## src/rtl/shared_mem_pkg.sv

```systemverilog
// Shared data-memory arbiter: state type, default widths and the round-robin pick function.
package shared_mem_pkg;

    typedef enum logic {
        ARB    = 1'b0,
        LOCKED = 1'b1
    } arb_state_e;

    localparam int DEF_ADDR_W = 32;
    localparam int DEF_DATA_W = 32;
    localparam int MAX_CORES  = 16;

    // One-hot pick of the first set bit of req at or after ptr, wrapping at n-1 back to 0.
    function automatic logic [MAX_CORES-1:0] rr_pick(
        input logic [MAX_CORES-1:0] req,
        input logic [3:0]           ptr,
        input int                   n
    );
        logic [MAX_CORES-1:0] gnt;
        logic [4:0]           idx;
        logic                 found;
        gnt   = '0;
        found = 1'b0;
        for (int i = 0; i < MAX_CORES; i++) begin
            idx = {1'b0, ptr} + 5'(i);
            if (idx >= 5'(n)) idx = idx - 5'(n);
            if (i < n && !found && req[idx[3:0]]) begin
                gnt[idx[3:0]] = 1'b1;
                found         = 1'b1;
            end
        end
        return gnt;
    endfunction

endpackage

```

## src/rtl/rr_priority_pick.sv

```systemverilog
// Combinational N-way rotating priority pick: first requester at or after ptr, one-hot result.
module rr_priority_pick
    import shared_mem_pkg::*;
#(
    parameter int N = 4,
    localparam int PTR_W = $clog2(N)
)(
    input  logic [N-1:0]     req,
    input  logic [PTR_W-1:0] ptr,
    output logic [N-1:0]     gnt
);

    logic [MAX_CORES-1:0] req_ext;
    logic [MAX_CORES-1:0] pick;
    logic [3:0]           ptr_ext;
    logic                 unused_hi;

    always_comb begin
        req_ext             = '0;
        req_ext[N-1:0]      = req;
        ptr_ext             = '0;
        ptr_ext[PTR_W-1:0]  = ptr;
    end

    assign pick      = rr_pick(req_ext, ptr_ext, N);
    assign gnt       = pick[N-1:0];
    assign unused_hi = |(pick >> N);

endmodule

```

## src/rtl/shared_mem_arbiter.sv

```systemverilog
// N-core round-robin arbiter with bus locking in front of the 1-cycle-latency shared data memory.
// Define ARB_CONFLICT_EN to add same-address write-conflict reporting (conflict, conflict_cnt).
//
//   state  | meaning
//   ARB    | round-robin among all requesters starting at rr_ptr
//   LOCKED | only owner may be granted; lock_cnt counts its grants under the lock
module shared_mem_arbiter
    import shared_mem_pkg::*;
#(
    parameter int N_CORES  = 4,
    parameter int ADDR_W   = DEF_ADDR_W,
    parameter int DATA_W   = DEF_DATA_W,
    parameter int MAX_LOCK = 8
)(
    input  logic                        clock,
    input  logic                        reset,
    input  logic [N_CORES-1:0]          core_req,
    input  logic [N_CORES-1:0]          core_we,
    input  logic [N_CORES-1:0]          core_lock,
    input  logic [N_CORES*ADDR_W-1:0]   core_addr,
    input  logic [N_CORES*DATA_W-1:0]   core_wdata,
    output logic [N_CORES-1:0]          core_gnt,
    output logic [N_CORES-1:0]          core_rvalid,
    output logic [DATA_W-1:0]           core_rdata,
    output logic                        mem_en,
    output logic                        mem_we,
    output logic [ADDR_W-1:0]           mem_addr,
    output logic [DATA_W-1:0]           mem_wdata,
    input  logic [DATA_W-1:0]           mem_rdata
`ifdef ARB_CONFLICT_EN
    ,
    output logic                        conflict,
    output logic [15:0]                 conflict_cnt
`endif
);

    localparam int               PTR_W = $clog2(N_CORES);
    localparam logic [PTR_W-1:0] LAST  = PTR_W'(N_CORES - 1);

    arb_state_e         state_q, state_d;
    logic [PTR_W-1:0]   rr_ptr_q, rr_ptr_d;
    logic [PTR_W-1:0]   owner_q, owner_d;
    logic [PTR_W-1:0]   gnt_idx, owner_nxt, rd_core_q;
    logic [7:0]         lock_cnt_q, lock_cnt_d;
    logic               relock_blk_q, relock_blk_d;
    logic               rd_vld_q;
    logic               granted;
    logic [N_CORES-1:0] owner_oh, pick_req, pick_gnt;

    always_comb begin
        owner_oh          = '0;
        owner_oh[owner_q] = 1'b1;
    end

    // In LOCKED the same picker sees only the owner's request.
    assign pick_req = (state_q == LOCKED) ? (core_req & owner_oh) : core_req;

    rr_priority_pick #(.N(N_CORES)) u_pick (
        .req (pick_req),
        .ptr (rr_ptr_q),
        .gnt (pick_gnt)
    );

    assign core_gnt = reset ? '0 : pick_gnt;
    assign granted  = |core_gnt;

    always_comb begin
        gnt_idx = '0;
        for (int i = 0; i < N_CORES; i++)
            if (core_gnt[i]) gnt_idx = PTR_W'(i);
    end

    assign mem_en    = granted;
    assign mem_we    = granted & core_we[gnt_idx];
    assign mem_addr  = granted ? core_addr[int'(gnt_idx)*ADDR_W +: ADDR_W] : '0;
    assign mem_wdata = granted ? core_wdata[int'(gnt_idx)*DATA_W +: DATA_W] : '0;
    assign owner_nxt = (owner_q == LAST) ? '0 : owner_q + 1'b1;

    always_comb begin
        state_d      = state_q;
        rr_ptr_d     = rr_ptr_q;
        owner_d      = owner_q;
        lock_cnt_d   = lock_cnt_q;
        relock_blk_d = relock_blk_q;
        if (granted)
            rr_ptr_d = (gnt_idx == LAST) ? '0 : gnt_idx + 1'b1;
        case (state_q)
            ARB: begin
                // The blocked core may still be granted, just not locked, until it skips a grant.
                if (granted && core_lock[gnt_idx] && MAX_LOCK > 1 &&
                    !(relock_blk_q && gnt_idx == owner_q)) begin
                    state_d    = LOCKED;
                    owner_d    = gnt_idx;
                    lock_cnt_d = 8'd1;
                end
                if (relock_blk_q && !(granted && gnt_idx == owner_q))
                    relock_blk_d = 1'b0;
            end
            LOCKED: begin
                rr_ptr_d = owner_nxt;
                if (!core_req[owner_q] || !core_lock[owner_q]) begin
                    state_d    = ARB;
                    lock_cnt_d = '0;
                end else if ({1'b0, lock_cnt_q} + 9'd1 >= 9'(MAX_LOCK)) begin
                    state_d      = ARB;
                    lock_cnt_d   = '0;
                    relock_blk_d = 1'b1;
                end else begin
                    lock_cnt_d = lock_cnt_q + 8'd1;
                end
            end
            default: state_d = ARB;
        endcase
    end

    always_ff @(posedge clock) begin
        if (reset) begin
            state_q      <= ARB;
            rr_ptr_q     <= '0;
            owner_q      <= '0;
            lock_cnt_q   <= '0;
            relock_blk_q <= 1'b0;
            rd_vld_q     <= 1'b0;
            rd_core_q    <= '0;
        end else begin
            state_q      <= state_d;
            rr_ptr_q     <= rr_ptr_d;
            owner_q      <= owner_d;
            lock_cnt_q   <= lock_cnt_d;
            relock_blk_q <= relock_blk_d;
            rd_vld_q     <= granted & ~core_we[gnt_idx];
            rd_core_q    <= gnt_idx;
        end
    end

    always_comb begin
        core_rvalid            = '0;
        core_rvalid[rd_core_q] = rd_vld_q;
    end

    // Memory read data already arrives one cycle after issue, aligned with the registered strobe.
    assign core_rdata = mem_rdata;

`ifdef ARB_CONFLICT_EN
    logic conflict_d;

    always_comb begin
        conflict_d = 1'b0;
        for (int i = 0; i < N_CORES; i++)
            for (int j = i + 1; j < N_CORES; j++)
                if (core_req[i] && core_we[i] && core_req[j] && core_we[j] &&
                    core_addr[i*ADDR_W +: ADDR_W] == core_addr[j*ADDR_W +: ADDR_W])
                    conflict_d = 1'b1;
    end

    always_ff @(posedge clock) begin
        if (reset) begin
            conflict     <= 1'b0;
            conflict_cnt <= '0;
        end else begin
            conflict <= conflict_d;
            if (conflict_d && conflict_cnt != 16'hFFFF)
                conflict_cnt <= conflict_cnt + 16'd1;
        end
    end
`endif

endmodule
```

## config.mk

```make
export PLATFORM = asap7
export DESIGN_NAME = shared_mem_arbiter
export DESIGN_NICKNAME = d
export VERILOG_FILES = /design/src/rtl/shared_mem_pkg.sv /design/src/rtl/rr_priority_pick.sv /design/src/rtl/shared_mem_arbiter.sv
export SDC_FILE = /design/constraint.sdc
export NUM_CORES = 1
export LEC_CHECK = 0
export BUFFER_PORTS_ARGS = -buffer_cell BUFx4_ASAP7_75t_R
export CORE_ASPECT_RATIO = 1.25
export CORE_UTILIZATION = 37
export CORNER = BC
export DETAILED_ROUTE_END_ITERATION = 10
export HOLD_SLACK_MARGIN = 2.0
export PLACE_DENSITY = 0.79
export RECOVER_POWER = 50
export SLEW_MARGIN = 20
export SYNTH_ARGS = -nofsm -noshare
export SYNTH_HDL_FRONTEND = slang
export SYNTH_SLANG_ARGS = --single-unit
```

## constraint.sdc

```tcl
# times in ps, capacitances in fF
create_clock -name clock -period 355 [get_ports clock]
set_clock_uncertainty 5 [all_clocks]
set_input_delay 17.75 -clock clock [delete_from_list [all_inputs] [get_ports clock]]
set_output_delay 17.75 -clock clock [all_outputs]
set_load 5 [all_outputs]
```

== Word level (Yosys, flattened, before mapping) ==
Cells that the tools add are included.

* Reductions and logical operators: 26
* Mux-type cells: 62
* Bitwise logic cells: 9
* Add/sub/neg operators: 11
* Equal/unequal tests: 7
* Shifts and indexed selects: 2
* $lt $le $gt $ge: 18

{| class="wikitable"
|+ Operators with widths
! kind !! number
|-
| 128-bit by 8-bit indexed part select with 32-bit output || 2
|-
| 32-bit two-way mux || 2
|-
| 4-bit two-way mux || 10
|-
| 1-bit two-way mux || 24
|-
| 8-bit two-way mux || 3
|-
| 4-bit by 5-bit less-than comparator with 1-bit output, second input constant || 4
|-
| 1-bit binary-select mux with 4-bit select || 4
|-
| 1-bit demux with 4-bit select || 4
|-
| 4-bit by 1-bit greater-or-equal comparator with 1-bit output, second input constant || 4
|-
| 8-bit case mux with 2 select lines || 1
|-
| 5-bit by 3-bit greater-or-equal comparator with 1-bit output, second input constant || 3
|-
| 1-bit logical AND || 14
|-
| 2-bit two-way mux || 6
|-
| 4-bit bitwise OR || 3
|-
| 4-bit by 3-bit subtractor with 4-bit output, second input constant || 3
|-
| 8-bit by 1-bit adder with 9-bit output, second input constant || 1
|-
| 9-bit by 4-bit greater-or-equal comparator with 1-bit output, second input constant || 1
|-
| 2-bit by 3-bit less-than comparator with 1-bit output, second input constant || 3
|-
| 8-bit by 1-bit adder with 8-bit output, second input constant || 1
|-
| 4-bit bitwise AND || 2
|-
| 1-bit binary-select mux with 2-bit select || 4
|-
| 1-bit zero test || 7
|-
| 2-bit by 2-bit adder with 3-bit output, second input constant || 2
|-
| 2-bit != test, second input constant || 3
|-
| 17 further kinds || 24
|}

* Register bits after elaboration: 17
* Input bits: 302
* Output and inout port bits: 106
* Logic and storage cells: 142

== Logic depth before layout (Yosys ltp) ==
Gate-level depths: netlist of run 1.

* Depth after elaboration: 28
* Depth in mapped cells: 16
* Gate-level depth less buffers: 12

== By module ==
A second synthesis of run 1 with hierarchy kept.

* Cells, all modules: 633
* Area total of the unflattened synthesis: 61.003 sq um

{| class="wikitable"
|+ By module, submodules not included
! module !! cells each !! sequential area each (sq um) !! instances !! area an instance (sq um)
|-
| shared_mem_arbiter || 614 || 3.499 || 1 || 58.947
|-
| rr_priority_pick || 19 || 0.000 || 1 || 2.056
|}

== Least setup slack after synthesis of run 1 ==
Ideal clock, no wire load.

* Kind: register to output
* Start: reg owner_q[0]
* End: out mem_wdata[10]
* Data required time: 332.2 ps
* Path slack: -13.1 ps
* Path buffers: 4
* Stages on the path, launching flop included: 15
* Data arrival time: 345.3 ps
* Path through: DFFHQNx1 -> BUFx2 -> AND4x1 -> OR4x1 -> AND2x2 -> OR5x1 -> OA211x2 -> BUFx6f -> AO21x2 -> INVx3 -> BUFx4f -> BUFx3 -> AND2x2 -> AO21x1 -> AO22x1

* Cells in the longest elaborated chain, start to end: 24
* Elaborated cells on any way between the ends: 38
* Classes of those cells: 2 x order compare; 1 x shift; 23 x mux; 4 x bitwise; 8 x reduce/logical

{| class="wikitable"
|+ Ends and longest elaborated chain
! element !! line !! text
|-
| start: declaration || shared_mem_arbiter.sv:42 || <nowiki>logic [PTR_W-1:0] owner_q, owner_d;</nowiki>
|-
| start signal: assignment || shared_mem_arbiter.sv:128 || <nowiki>owner_q <= owner_d;</nowiki>
|-
| 2-bit by 3-bit less-than comparator with 1-bit output (implied by the code) / 2-bit by 1-bit greater-or-equal comparator with 1-bit output (equally long branches) || shared_mem_arbiter.sv:52 || <nowiki>owner_oh[owner_q] = 1'b1;</nowiki>
|-
| 1-bit logical AND (implied by the code) || shared_mem_arbiter.sv:52 ||
|-
| 1-bit two-way mux (implied by the code) || shared_mem_arbiter.sv:52 ||
|-
| 1-bit demux with 2-bit select * || shared_mem_arbiter.sv:52 ||
|-
| 4-bit bitwise AND * || shared_mem_arbiter.sv:56 || <nowiki>assign pick_req = (state_q == LOCKED) ? (core_req & owner_oh) : core_req;</nowiki>
|-
| 4-bit two-way mux * || shared_mem_arbiter.sv:56 ||
|-
| 1-bit binary-select mux with 4-bit select || shared_mem_pkg.sv:27 || <nowiki>if (i < n && !found && req[idx[3:0]]) begin</nowiki>
|-
| 1-bit two-way mux (implied by the code) || shared_mem_pkg.sv:27 ||
|-
| (+7 left out) || -- ||
|-
| 1-bit zero test || shared_mem_pkg.sv:27 ||
|-
| 1-bit logical AND || shared_mem_pkg.sv:27 ||
|-
| 4-bit two-way mux * || shared_mem_pkg.sv:27 ||
|-
| 4-bit two-way mux * || shared_mem_arbiter.sv:64 || <nowiki>assign core_gnt = reset ? '0 : pick_gnt;</nowiki>
|-
| 1-bit two-way mux || shared_mem_arbiter.sv:70 || <nowiki>if (core_gnt[i]) gnt_idx = PTR_W'(i);</nowiki>
|-
| 2-bit two-way mux (2 in a row) || shared_mem_arbiter.sv:70 ||
|-
| 128-bit by 8-bit indexed part select with 32-bit output || shared_mem_arbiter.sv:76 || <nowiki>assign mem_wdata = granted ? core_wdata[int'(gnt_idx)*DATA_W +: DATA_W] : '0;</nowiki>
|-
| 32-bit two-way mux * || shared_mem_arbiter.sv:76 ||
|-
| end: declaration || shared_mem_arbiter.sv:28 || <nowiki>output logic [DATA_W-1:0] mem_wdata,</nowiki>
|}

Every way passes the cells marked *; elsewhere a longest branch is shown, timed or not. The select of a mux whose other input is x is not followed.

== Worst setup path in the final report of run 1 ==
* Start: reg rr_ptr_q[0]
* End: out mem_wdata[29]

* Cells in the longest elaborated chain, start to end: 20
* Elaborated cells on any way between the ends: 66
* Classes of those cells: 7 x add/sub; 12 x order compare; 1 x shift; 32 x mux; 3 x bitwise; 11 x reduce/logical

{| class="wikitable"
|+ Ends and longest elaborated chain
! element !! line !! text
|-
| start: declaration || shared_mem_arbiter.sv:41 || <nowiki>logic [PTR_W-1:0] rr_ptr_q, rr_ptr_d;</nowiki>
|-
| start signal: assignment || shared_mem_arbiter.sv:127 || <nowiki>rr_ptr_q <= rr_ptr_d;</nowiki>
|-
| branches (longest 13 deep; another with 4-bit by 5-bit less-than comparator with 1-bit output) || -- ||
|-
| 4-bit two-way mux * || shared_mem_pkg.sv:27 ||
|-
| 4-bit two-way mux * || shared_mem_arbiter.sv:64 ||
|-
| 1-bit two-way mux || shared_mem_arbiter.sv:70 ||
|-
| 2-bit two-way mux (2 in a row) || shared_mem_arbiter.sv:70 ||
|-
| 128-bit by 8-bit indexed part select with 32-bit output || shared_mem_arbiter.sv:76 ||
|-
| 32-bit two-way mux * || shared_mem_arbiter.sv:76 ||
|}

Mark *: on every way between the ends. The select of a mux whose other input is x is not followed.

==> insert_results.sql, run 1 <==
INSERT INTO impl_metrics (metric_group, metric, value, unit) VALUES
('run_status', 'status', 'finished, violations left', ''),
('run_status', 'violations_in_the_final_reports', 'setup timing', ''),
('grt', 'first_global_vias', '7055', ''),
('grt', 'overall_fraction_of_global_route_tracks_in_use', '14.9', '%'),
('timing', 'finalHoldViolCount', '0', ''),
('synthesis', 'synth.area.top_cells', 'AO21x1_ASAP7_75t_R (21%), AND2x2_ASAP7_75t_R (21%), AO22x1_ASAP7_75t_R (14%)', ''),
('synthesis', 'synthesis.area_per_instance', '0.0988', 'um^2'),
('synthesis', 'mapped_cells', '574', ''),
('cts', 'cts_tree', 'built', ''),
('critical_path', 'worst-endpoint-required', '332', 'ps'),
('timing', 'max_freq', '2.51', 'GHz'),
('finish', 'area.growth.synth_to_final', '79.7', '%'),
('critical_path', 'crit_fanout', '8', ''),
('floorplan', 'std_cell_rows', '50', ''),
('floorplan', 'floorplan.initialDensity', '38.1', '%'),
('critical_path', 'r2r.worst_path.cells', '17', ''),
('synthesis', 'syn_area', '56.7', 'um^2'),
('timing', 'finalCriticalPeriod', '399', 'ps'),
('placement', 'detailedPlacementHpwl', '2190', 'um'),
('critical_path', 'reg2reg_to', 'owner_q[1]', ''),
('floorplan', 'io_pins', '408', ''),
('critical_path', 'critical_path.slowest_cell', 'DFFHQNx1_ASAP7_75t_R', ''),
('detailed_routing', 'routed_via_density', '7.14', ''),
('hold_path', 'worst_hold_path_class', 'in -> reg', ''),
('finish', 'final_layout_size_suffix_gt1_share', '74.0', '%'),
('synthesis', 'netlist.top_cell.by_area', 'AO21x1_ASAP7_75t_R', ''),
('detailed_routing', 'amount_of_wire_on_m4_after_detailed_routing', '456', 'um'),
('critical_path', 'critical_path.reg2reg.startpoint', 'rr_ptr_q[0]', ''),
('detailed_routing', 'detail_route.first_pass.iterations', '4', ''),
('synthesis', 'yosysUniqueCellTypes', '33', ''),
('cts', 'cts-buffers-inserted', '3', ''),
('finish', 'fill_cells', '834', ''),
('hold_path', 'min_to', 'lock_cnt_q[1]', ''),
('detailed_routing', 'route.vias.total', '7308', ''),
('cts', 'clk_latency', '36', 'ps'),
('synthesis', 'syn_warnings', '1', ''),
('critical_path', 'critical_path.max_stage_delay', '44', 'ps'),
('cts', 'cts.path.max_buffers', '2', ''),
('cts', 'clock_tree.htree_level_count', '1', ''),
('synthesis', 'synth_top_flop_cell', 'DFFHQNx1_ASAP7_75t_R', ''),
('detailed_routing', 'drt_drc_violations_left', '0', ''),
('critical_path', 'crit_arrival', '376', 'ps'),
('timing', 'number_of_endpoints_failing_setup_at_the_final_stage', '74', ''),
('cts', 'cts_root_buf', 'BUFx4_ASAP7_75t_R', ''),
('critical_path', 'crit_top_cell', 'BUFx6f_ASAP7_75t_R', ''),
('timing', 'holdWs', '12.9', 'ps'),
('synthesis', 'ys_seq_elements', '12', ''),
('critical_path', 'setup.reg_to_reg.worst_slack', '-25', 'ps'),
('placement', 'placement_setup_slack', '-4.75', 'ps'),
('placement', 'placement.cell_area', '95.5', 'um^2'),
('finish', 'design_area', '102', 'um^2'),
('hold_path', 'holdPathStages', '3', ''),
('critical_path', 'end_kind', 'output port', ''),
('detailed_routing', 'route.m3.wl', '1160', 'um'),
('floorplan', 'total_die_area', '207', 'um^2'),
('finish', 'num_antenna_cells', '0', ''),
('synthesis', 'synth.net_count', '876', ''),
('cts', 'clock_pin_slew_on_the_worst_setup_and_hold_paths', '12', 'ps'),
('hold_path', 'hp-start', 'reset', ''),
('cts', 'numClockSinks', '12', ''),
('detailed_routing', 'starting_drt_drc_count', '116', ''),
('synthesis', 'async_reset_ff_share', '0', '%'),
('synthesis', 'post_synth_top_area_share', '21.3', '%'),
('timing', 'finalWorstSetupSlack', '-44.1', 'ps'),
('finish', 'area_used_by_sequential_logic_in_the_layout', '3.54', 'um^2'),
('critical_path', 'worstSetupPathType', 'reg -> out', ''),
('floorplan', 'die_height', '15.8', 'um'),
('detailed_routing', 'finalWirelength', '2680', 'um'),
('timing', 'grt_setup_unrepaired', 'yes', ''),
('detailed_routing', 'wl_m2', '788', 'um'),
('detailed_routing', 'detail_routed_net_length_per_standard_cell', '2.62', 'um');
[metrics by stage]
step / utilization (%) / instances / TNS, ps
after floorplan: - / 574 / -21.2
after global placement: 64.2 / 996 / -12.2
after detailed placement: 64.2 / 996 / -80.1
after CTS: 67.9 / 1019 / -2371
after global routing: 68.5 / 1023 / -3009
final: 68.5 / 1023 / -2546
[metal layers]
metal / up-vias / track usage, % / part of all wire (%)
M1: 2717 / - / -
M2: 3643 / 28.6 / 29
M3: 683 / 28.9 / 43
M4: 257 / 8.47 / 17
M5: 8 / 7.09 / 10
M6: 0 / 0.0947 / 0.037
M7: - / 0 / 0
[timing repair]
action	4_1_cts	5_1_grt
endpoints found under the hold margin	3	0
cloned	9	0
pin swaps	12	11
resized for setup	92	24
setup buffers	9	5
endpoints found under the setup margin	67	74
hold buffers	1	0
[layout make-up]
class,instances,share of cell area (%)
Multi-Input combinational cell,459,46.4
Timing Repair Buffer,430,45.9
Sequential cell,12,3.48
Tap cell,100,2.86
Inverter,17,0.901
Clock buffer,4,0.415
Timing Repair inverter,1,0.0715
[Yosys cell counts, types with 5 or more instances]
cell type	number
AND2x2_ASAP7_75t_R	137
AND3x1_ASAP7_75t_R	17
AND4x1_ASAP7_75t_R	8
AO21x1_ASAP7_75t_R	138
AO22x1_ASAP7_75t_R	62
AOI21x1_ASAP7_75t_R	5
BUFx2_ASAP7_75t_R	71
BUFx3_ASAP7_75t_R	11
DFFHQNx1_ASAP7_75t_R	12
INVx1_ASAP7_75t_R	15
NAND2x1_ASAP7_75t_R	6
NOR2x1_ASAP7_75t_R	19
NOR3x1_ASAP7_75t_R	5
OA211x2_ASAP7_75t_R	9
OA21x2_ASAP7_75t_R	10
OR2x2_ASAP7_75t_R	7
OR3x1_ASAP7_75t_R	7
OR4x1_ASAP7_75t_R	5
[flip-flops by register name, indices dropped and copies added (netlist names)]
signal / cells
rd_core_q: 2
owner_q: 2
rr_ptr_q: 2
rd_vld_q: 1
relock_blk_q: 1
lock_cnt_q: 3
state_q: 1
[critical path: cells and delay by family, from the launching register on]
family,cells,cell delay (ps)
AND/OR/NAND/NOR,5,104
buffers and inverters,6,95
AO/OA/AOI/OAI,4,89
flip-flops,1,44
[cells by family after synthesis]
| family | after synthesis | share of synthesized area [%] |
|---|---|---|
| AOI/OAI and AO/OA | 242 | 45.7 |
| and+or+nand+nor | 215 | 34.3 |
| buffers and inverters | 103 | 13.2 |
| DFF | 12 | 6.17 |
| xor gates and xnor gates | 2 | 0.565 |
[worst max path at each step]
stage / start / end / slack, ps
after floorplan: rr_ptr_q[0] / mem_wdata[16] / -0.9
after global placement: rr_ptr_q[0] / mem_addr[6] / -2
after detailed placement: rr_ptr_q[0] / mem_addr[21] / -5
after CTS: rr_ptr_q[0] / mem_wdata[29] / -40
after global routing: rr_ptr_q[0] / mem_wdata[29] / -51
final: rr_ptr_q[0] / mem_wdata[29] / -44
Power of run 1 is left out: the tool's default activity adds up to more than one toggle a clock period on the data nets, which glitch-free logic cannot reach.
==> run 2, diff against run 1 <==
==> constraint.sdc (replaced) <==
# times in ps, capacitances in fF
create_clock -name clock -period 355 [get_ports clock]
set_clock_uncertainty 5 [all_clocks]
set_input_delay 106.5 -clock clock [delete_from_list [all_inputs] [get_ports clock]]
set_output_delay 106.5 -clock clock [all_outputs]
set_load 5 [all_outputs]
==> run 2 against run 1 <==
The flow still finishes with violations (setup timing). Die area unchanged. Global-route usage decreased by 0.38 points. Critical path depth decreased by 1. Final area increased by 4.3%. Register-to-register slack got worse by 13 ps. Routed wire length decreased by 0.97%. Clock-buffer cell count decreased by 1. Final cell count increased by 1.2%. Worst setup slack got worse by 100 ps. Sequential share of layout area decreased by 0.18 points. Worst hold slack improved by 26 ps. Largest cell class is now non-clock buffers.
==> insert_results.sql, run 2 (same netlist as run 1, synthesis figures left out) <==
INSERT INTO impl_metrics (metric_group, metric, value, unit) VALUES
('run_status', 'status', 'finished, violations left', ''),
('run_status', 'violations_in_the_final_reports', 'setup timing', ''),
('finish', 'num_antenna_cells', '0', ''),
('critical_path', 'worstSetupPathType', 'in -> out', ''),
('cts', 'cts_tree', 'built', ''),
('grt', 'overall_fraction_of_global_route_tracks_in_use', '14.5', '%'),
('floorplan', 'floorplan.initialDensity', '38.1', '%'),
('critical_path', 'critical_path.max_stage_delay', '33', 'ps'),
('timing', 'min_period_over_period', '141', '%'),
('finish', 'layout_common_cells', 'BUFx4_ASAP7_75t_R (290), AO21x1_ASAP7_75t_R (138), AND2x2_ASAP7_75t_R (104)', ''),
('timing', 'number_of_endpoints_failing_setup_at_the_final_stage', '80', ''),
('critical_path', 'reg2reg_to', 'lock_cnt_q[0]', ''),
('timing', 'finalWorstSetupSlack', '-146', 'ps'),
('cts', 'post_cts_hold_buffer_count', '0', ''),
('floorplan', 'io_pins', '408', ''),
('job', 'number_of_max_cap_violations', '0', ''),
('floorplan', 'total_die_area', '207', 'um^2'),
('floorplan', 'die_height', '15.8', 'um'),
('detailed_routing', 'amount_of_wire_on_m4_after_detailed_routing', '466', 'um'),
('placement', 'detailedPlacementHpwl', '2160', 'um'),
('detailed_routing', 'routed_via_density', '7.08', ''),
('finish', 'registers.top_by_ff_count', 'lock_cnt_q', ''),
('critical_path', 'critical_path.slowest_cell', 'AO221x2_ASAP7_75t_R', ''),
('finish', 'design_area', '106', 'um^2'),
('critical_path', 'crit_chain', 'BUFx12f, AND3x1, AO31x2, OR4x1, BUFx3, AND4x1, OA211x2, BUFx3, BUFx3, OA31x2, AO221x2, BUFx6f, AO22x2, BUFx4', ''),
('timing', 'maxSlewViolCount', '0', ''),
('hold_path', 'hp-start', 'lock_cnt_q[2]', ''),
('finish', 'final_layout_size_suffix_gt1_share', '74.2', '%'),
('critical_path', 'end_kind', 'output port', ''),
('finish', 'area_used_by_sequential_logic_in_the_layout', '3.50', 'um^2'),
('critical_path', 'crit_fanout', '29', ''),
('timing', 'finalCriticalPeriod', '501', 'ps'),
('detailed_routing', 'wl_m2', '803', 'um'),
('grt', 'pin_count_of_the_biggest_net_entering_global_routing', '37', ''),
('finish', 'largest_reg_flops', '3', ''),
('critical_path', 'crit_arrival', '389', 'ps'),
('cts', 'clk_latency', '36', 'ps'),
('detailed_routing', 'route.antenna.remaining_nets', '0', ''),
('detailed_routing', 'detail_route.first_pass.iterations', '3', ''),
('cts', 'cts.path.max_buffers', '2', ''),
('detailed_routing', 'route.vias.total', '7330', ''),
('hold_path', 'holdPathStages', '1', ''),
('grt', 'grt.overflow.total', '0', ''),
('timing', 'grt_setup_unrepaired', 'yes', ''),
('floorplan', 'std_cell_rows', '50', ''),
('timing', 'max_freq', '2.00', 'GHz'),
('grt', 'first_global_vias', '6908', ''),
('critical_path', 'crit_top_cell', 'BUFx3_ASAP7_75t_R', ''),
('critical_path', 'r2r.worst_path.cells', '16', ''),
('finish', 'num-nets-final', '1239', ''),
('floorplan', 'design.core.area', '149', 'um^2'),
('finish', 'fill_cells', '795', ''),
('finish', 'area.growth.synth_to_final', '87.4', '%'),
('placement', 'port-buffer-count', '343', ''),
('detailed_routing', 'drt_drc_violations_left', '0', ''),
('critical_path', 'setup.reg_to_reg.worst_slack', '-38', 'ps'),
('detailed_routing', 'route.m3.wl', '1140', 'um'),
('cts', 'clock_pin_slew_on_the_worst_setup_and_hold_paths', '12', 'ps'),
('grt', 'grt_first_pass_wirelength', '3770', 'um'),
('finish', 'leading_cell_type_in_the_layout_fill_and_taps_excluded', 'BUFx4_ASAP7_75t_R', ''),
('placement', 'routabilityCongestion', '0.591', ''),
('cts', 'cts_root_buf', 'BUFx4_ASAP7_75t_R', ''),
('critical_path', 'worstSetupStartpoint', 'core_req[3]', ''),
('floorplan', 'die_x', '13.1', 'um'),
('cts', 'clock_tree.htree_level_count', '1', ''),
('detailed_routing', 'finalWirelength', '2660', 'um'),
('critical_path', 'worst-endpoint-required', '244', 'ps'),
('detailed_routing', 'detail_routed_net_length_per_standard_cell', '2.57', 'um'),
('finish', 'multi_input_area', '49.0', 'um^2'),
('hold_path', 'worst_hold_path_class', 'reg -> reg', ''),
('timing', 'max-slew-margin-rel', '86.4', '%'),
('placement', 'placement.cell_area', '98.5', 'um^2'),
('timing', 'slew_of_the_pin_with_the_lowest_slew_margin', '43.4', 'ps'),
('cts', 'cts-buffers-inserted', '3', ''),
('hold_path', 'min_to', 'lock_cnt_q[2]', ''),
('critical_path', 'critical_path.reg2reg.startpoint', 'rr_ptr_q[0]', ''),
('detailed_routing', 'starting_drt_drc_count', '128', ''),
('critical_path', 'worstSetupStartpointType', 'primary input', ''),
('cts', 'numClockSinks', '12', ''),
('timing', 'finalHoldViolCount', '0', '');
-- run 2: routing by layer --
metal | vias to the layer above | part of all wire [%] | GRT usage [%]
M5 | 14 | 9.2 | 5.84
M6 | 0 | 0.075 | 0.189
M2 | 3665 | 30 | 28.9
M7 | - | 0 | 0
M3 | 679 | 43 | 27.9
M4 | 231 | 18 | 8.49
M1 | 2741 | - | -
-- run 2: cell type report --
type,count,share of cell area (%)
Clock buffer,3,0.288
Multi-Input combinational cell,459,46.1
Timing Repair inverter,1,0.137
Sequential cell,12,3.29
Timing Repair Buffer,443,46.7
Tap cell,100,2.74
Inverter,17,0.823
-- run 2: how the worst max path moves through the flow --
stage,end
after floorplan,mem_wdata[18]
after global placement,mem_wdata[31]
after detailed placement,mem_addr[2]
after CTS,mem_wdata[11]
after global routing,mem_we
final,mem_wdata[8]
-- run 2: per-stage QoR --
| step | setup slack, ps | TNS, ps | util [%] | hold WS, ps | instances |
|---|---|---|---|---|---|
| 6_report | -146 | -9684 | 71.5 | 38.8 | 1035 |
| 4_1_cts | -142 | -9534 | 69.5 | 38.6 | 1031 |
| 3_5_place_dp | -154 | -10891 | 66.3 | 38.0 | 1011 |
| 3_3_place_gp | -150 | -10600 | 66.3 | 36.7 | 1011 |
| 2_1_floorplan | -142 | -9650 | - | 35.3 | 574 |
| 5_1_grt | -151 | -10129 | 71.5 | 40.6 | 1035 |
-- run 2: repair_timing --
item                                    CTS  global route
endpoints found under the hold margin     0             0
gates resized for setup                  76           105
setup buffers                            13             9
gates cloned                              6             1
pin swaps                                24            19
endpoints found under the setup margin   79            80
-- run 2: worst max-delay path, delay by kind of cell --
family                 cells  cell delay, ps
buffers and inverters      6              98
AND/OR/NAND/NOR            3              56
AO/OA/AOI/OAI              5             119
Power of run 2 is left out for the same reason.
==> run 3, diff against run 2 <==
--- a/config.mk
+++ b/config.mk
@@ -7,11 +7,11 @@
 export LEC_CHECK = 0
 export BUFFER_PORTS_ARGS = -buffer_cell BUFx4_ASAP7_75t_R
 export CORE_ASPECT_RATIO = 1.25
-export CORE_UTILIZATION = 37
+export CORE_UTILIZATION = 40
 export CORNER = BC
 export DETAILED_ROUTE_END_ITERATION = 10
 export HOLD_SLACK_MARGIN = 2.0
-export PLACE_DENSITY = 0.79
+export PLACE_DENSITY = 0.81
 export RECOVER_POWER = 50
 export SLEW_MARGIN = 20
 export SYNTH_ARGS = -nofsm -noshare
==> constraint.sdc (replaced) <==
# times in ps, capacitances in fF
create_clock -name clock -period 575 [get_ports clock]
set_clock_uncertainty 5 [all_clocks]
set_input_delay 172.5 -clock clock [delete_from_list [all_inputs] [get_ports clock]]
set_output_delay 172.5 -clock clock [all_outputs]
set_load 5 [all_outputs]
==> run 3 against run 2 <==
Register-to-register slack better by 190 ps. Die area down 6.5%. Non-clock buffer count down 17. Worst setup slack improved by 89 ps. Final cell count down 1.6%. Core utilization rose by 4.2 points. Routed wire length rose by 8.2%. First-iteration DRC count rose by 25%. Worst hold slack barely moved. Via count grew 1.3%. The flow still finishes with violations (setup timing). Critical path type unchanged. Clock-buffer cell count is 1 higher.
==> insert_results.sql, run 3 (same netlist as run 1, synthesis figures left out) <==
INSERT INTO impl_metrics (metric_group, metric, value, unit) VALUES
('grt', 'grt_first_pass_wirelength', '4060', 'um'),
('timing', 'holdWs', '38.8', 'ps'),
('detailed_routing', 'route.antenna.remaining_nets', '0', ''),
('floorplan', 'die_x', '12.7', 'um'),
('detailed_routing', 'detail_routed_net_length_per_standard_cell', '2.83', 'um'),
('timing', 'maxSlewViolCount', '0', ''),
('finish', 'design_area', '106', 'um^2'),
('finish', 'multi_input_area', '49.3', 'um^2'),
('grt', 'first_global_vias', '6940', ''),
('detailed_routing', 'routed_via_density', '7.29', ''),
('finish', 'registers.top_by_ff_count', 'lock_cnt_q', ''),
('timing', 'finalWorstSetupSlack', '-56.9', 'ps'),
('timing', 'finalCriticalPeriod', '632', 'ps'),
('detailed_routing', 'starting_drt_drc_count', '160', ''),
('cts', 'cts.path.max_buffers', '2', ''),
('floorplan', 'total_die_area', '194', 'um^2'),
('timing', 'min_period_over_period', '110', '%'),
('floorplan', 'design.core.area', '140', 'um^2'),
('critical_path', 'crit_fanout', '6', ''),
('critical_path', 'worst-endpoint-required', '398', 'ps'),
('hold_path', 'worst_hold_path_class', 'reg -> reg', ''),
('run_status', 'status', 'finished, violations left', ''),
('placement', 'detailedPlacementHpwl', '2310', 'um'),
('finish', 'largest_reg_flops', '3', ''),
('timing', 'max_freq', '1.58', 'GHz'),
('finish', 'layout_common_cells', 'BUFx4_ASAP7_75t_R (287), AO21x1_ASAP7_75t_R (138), AND2x2_ASAP7_75t_R (94)', ''),
('grt', 'overall_fraction_of_global_route_tracks_in_use', '16.9', '%'),
('finish', 'area_used_by_sequential_logic_in_the_layout', '3.50', 'um^2'),
('finish', 'fill_cells', '686', ''),
('grt', 'grt.overflow.total', '0', ''),
('timing', 'grt_setup_unrepaired', 'yes', ''),
('floorplan', 'floorplan.initialDensity', '40.5', '%'),
('cts', 'cts_root_buf', 'BUFx4_ASAP7_75t_R', ''),
('cts', 'cts_tree', 'built', ''),
('placement', 'routabilityCongestion', '0.600', ''),
('placement', 'port-buffer-count', '343', ''),
('detailed_routing', 'route.vias.total', '7423', ''),
('placement', 'placement.cell_area', '96.5', 'um^2'),
('critical_path', 'crit_arrival', '454', 'ps'),
('detailed_routing', 'detail_route.first_pass.iterations', '4', ''),
('finish', 'final_layout_size_suffix_gt1_share', '73.3', '%'),
('critical_path', 'worstSetupPathType', 'in -> out', ''),
('job', 'number_of_max_cap_violations', '0', ''),
('timing', 'max-slew-margin-rel', '79.9', '%'),
('critical_path', 'end_kind', 'output port', ''),
('floorplan', 'std_cell_rows', '49', ''),
('finish', 'num-nets-final', '1223', ''),
('floorplan', 'io_pins', '408', ''),
('finish', 'num_antenna_cells', '0', ''),
('grt', 'pin_count_of_the_biggest_net_entering_global_routing', '30', ''),
('floorplan', 'die_height', '15.3', 'um'),
('cts', 'numClockSinks', '12', ''),
('timing', 'number_of_endpoints_failing_setup_at_the_final_stage', '66', ''),
('finish', 'area.growth.synth_to_final', '86.8', '%'),
('cts', 'clk_latency', '37', 'ps'),
('cts', 'clock_tree.htree_level_count', '1', ''),
('critical_path', 'worstSetupStartpointType', 'primary input', ''),
('detailed_routing', 'finalWirelength', '2880', 'um'),
('run_status', 'violations_in_the_final_reports', 'setup timing', ''),
('cts', 'clock_pin_slew_on_the_worst_setup_and_hold_paths', '12', 'ps'),
('cts', 'cts-buffers-inserted', '3', ''),
('finish', 'leading_cell_type_in_the_layout_fill_and_taps_excluded', 'BUFx4_ASAP7_75t_R', ''),
('detailed_routing', 'drt_drc_violations_left', '0', ''),
('timing', 'finalHoldViolCount', '0', ''),
('timing', 'slew_of_the_pin_with_the_lowest_slew_margin', '64.4', 'ps');
-- run 3: changes by cell type in the layout (fill, tap and decap cells not counted), sizes merged --
cell and delta:
BUF -16, INV +1
-- run 3: path summary, 6_finish.rpt --
| path | slack (ps) | endpoint | cells after the start | startpoint |
|---|---|---|---|---|
| max | -57 | mem_wdata[28] | 16 | core_req[1] |
| max reg2reg | 157 | lock_cnt_q[0] | 17 | rr_ptr_q[0] |
| min reg2reg | 39 | lock_cnt_q[2] | 1 | lock_cnt_q[2] |
| min | 39 | lock_cnt_q[2] | 1 | lock_cnt_q[2] |
-- run 3: repair_timing --
item                       in CTS  in global routing
setup buffers                  10                  2
hold endpoints to repair        0                  0
pin swaps                      23                  9
gates resized for setup       181                 30
setup endpoints to repair      66                 66
gates cloned                   10                  3
hold buffers                    0                  0
-- run 3: cell type report --
cell class / count / share of cell area [%]
clock buffer: 4 / 0.399
inverter: 17 / 0.798
multi-input combinational: 459 / 46.5
sequential: 12 / 3.30
tap: 98 / 2.70
timing repair buffer: 426 / 46.1
timing repair inverter: 2 / 0.151
-- run 3: critical path, stage by stage --
cell                 delay [ps]
BUFx12f_ASAP7_75t_R           9
AND3x1_ASAP7_75t_R           19
AO31x2_ASAP7_75t_R           20
OR4x1_ASAP7_75t_R            16
BUFx6f_ASAP7_75t_R           14
AND4x1_ASAP7_75t_R           24
OA211x2_ASAP7_75t_R          24
NOR3x1_ASAP7_75t_R           11
AO21x2_ASAP7_75t_R           34
INVx5_ASAP7_75t_R            18
BUFx6f_ASAP7_75t_R           17
BUFx6f_ASAP7_75t_R           13
AND2x4_ASAP7_75t_R           13
AO21x1_ASAP7_75t_R           11
AO22x2_ASAP7_75t_R           18
BUFx6f_ASAP7_75t_R           14
-- run 3: through the flow --
stage | setup TNS (ps) | worst slack, ps | instances | utilization (%)
final | -3354 | -56.9 | 1018 | 75.7
after global routing | -3678 | -62.1 | 1018 | 75.7
after CTS | -2996 | -52.6 | 1014 | 74.6
after detailed placement | -4093 | -65.2 | 991 | 68.9
after global placement | -3939 | -62.5 | 991 | 68.9
after floorplan | -3476 | -53.9 | 574 | -
-- run 3: metal layers --
metal | part of all wire [%] | vias to the layer above | global-route usage [%] | wire, um
M6 | 0.035 | 0 | 0.0654 | 1
M1 | - | 2711 | - | -
M4 | 21 | 241 | 13.8 | 610
M2 | 29 | 3710 | 32.9 | 846
M5 | 8.4 | 6 | 6.89 | 243
M3 | 41 | 755 | 30.2 | 1180
M7 | 0 | - | 0 | 0
Power of run 3 is left out for the same reason.
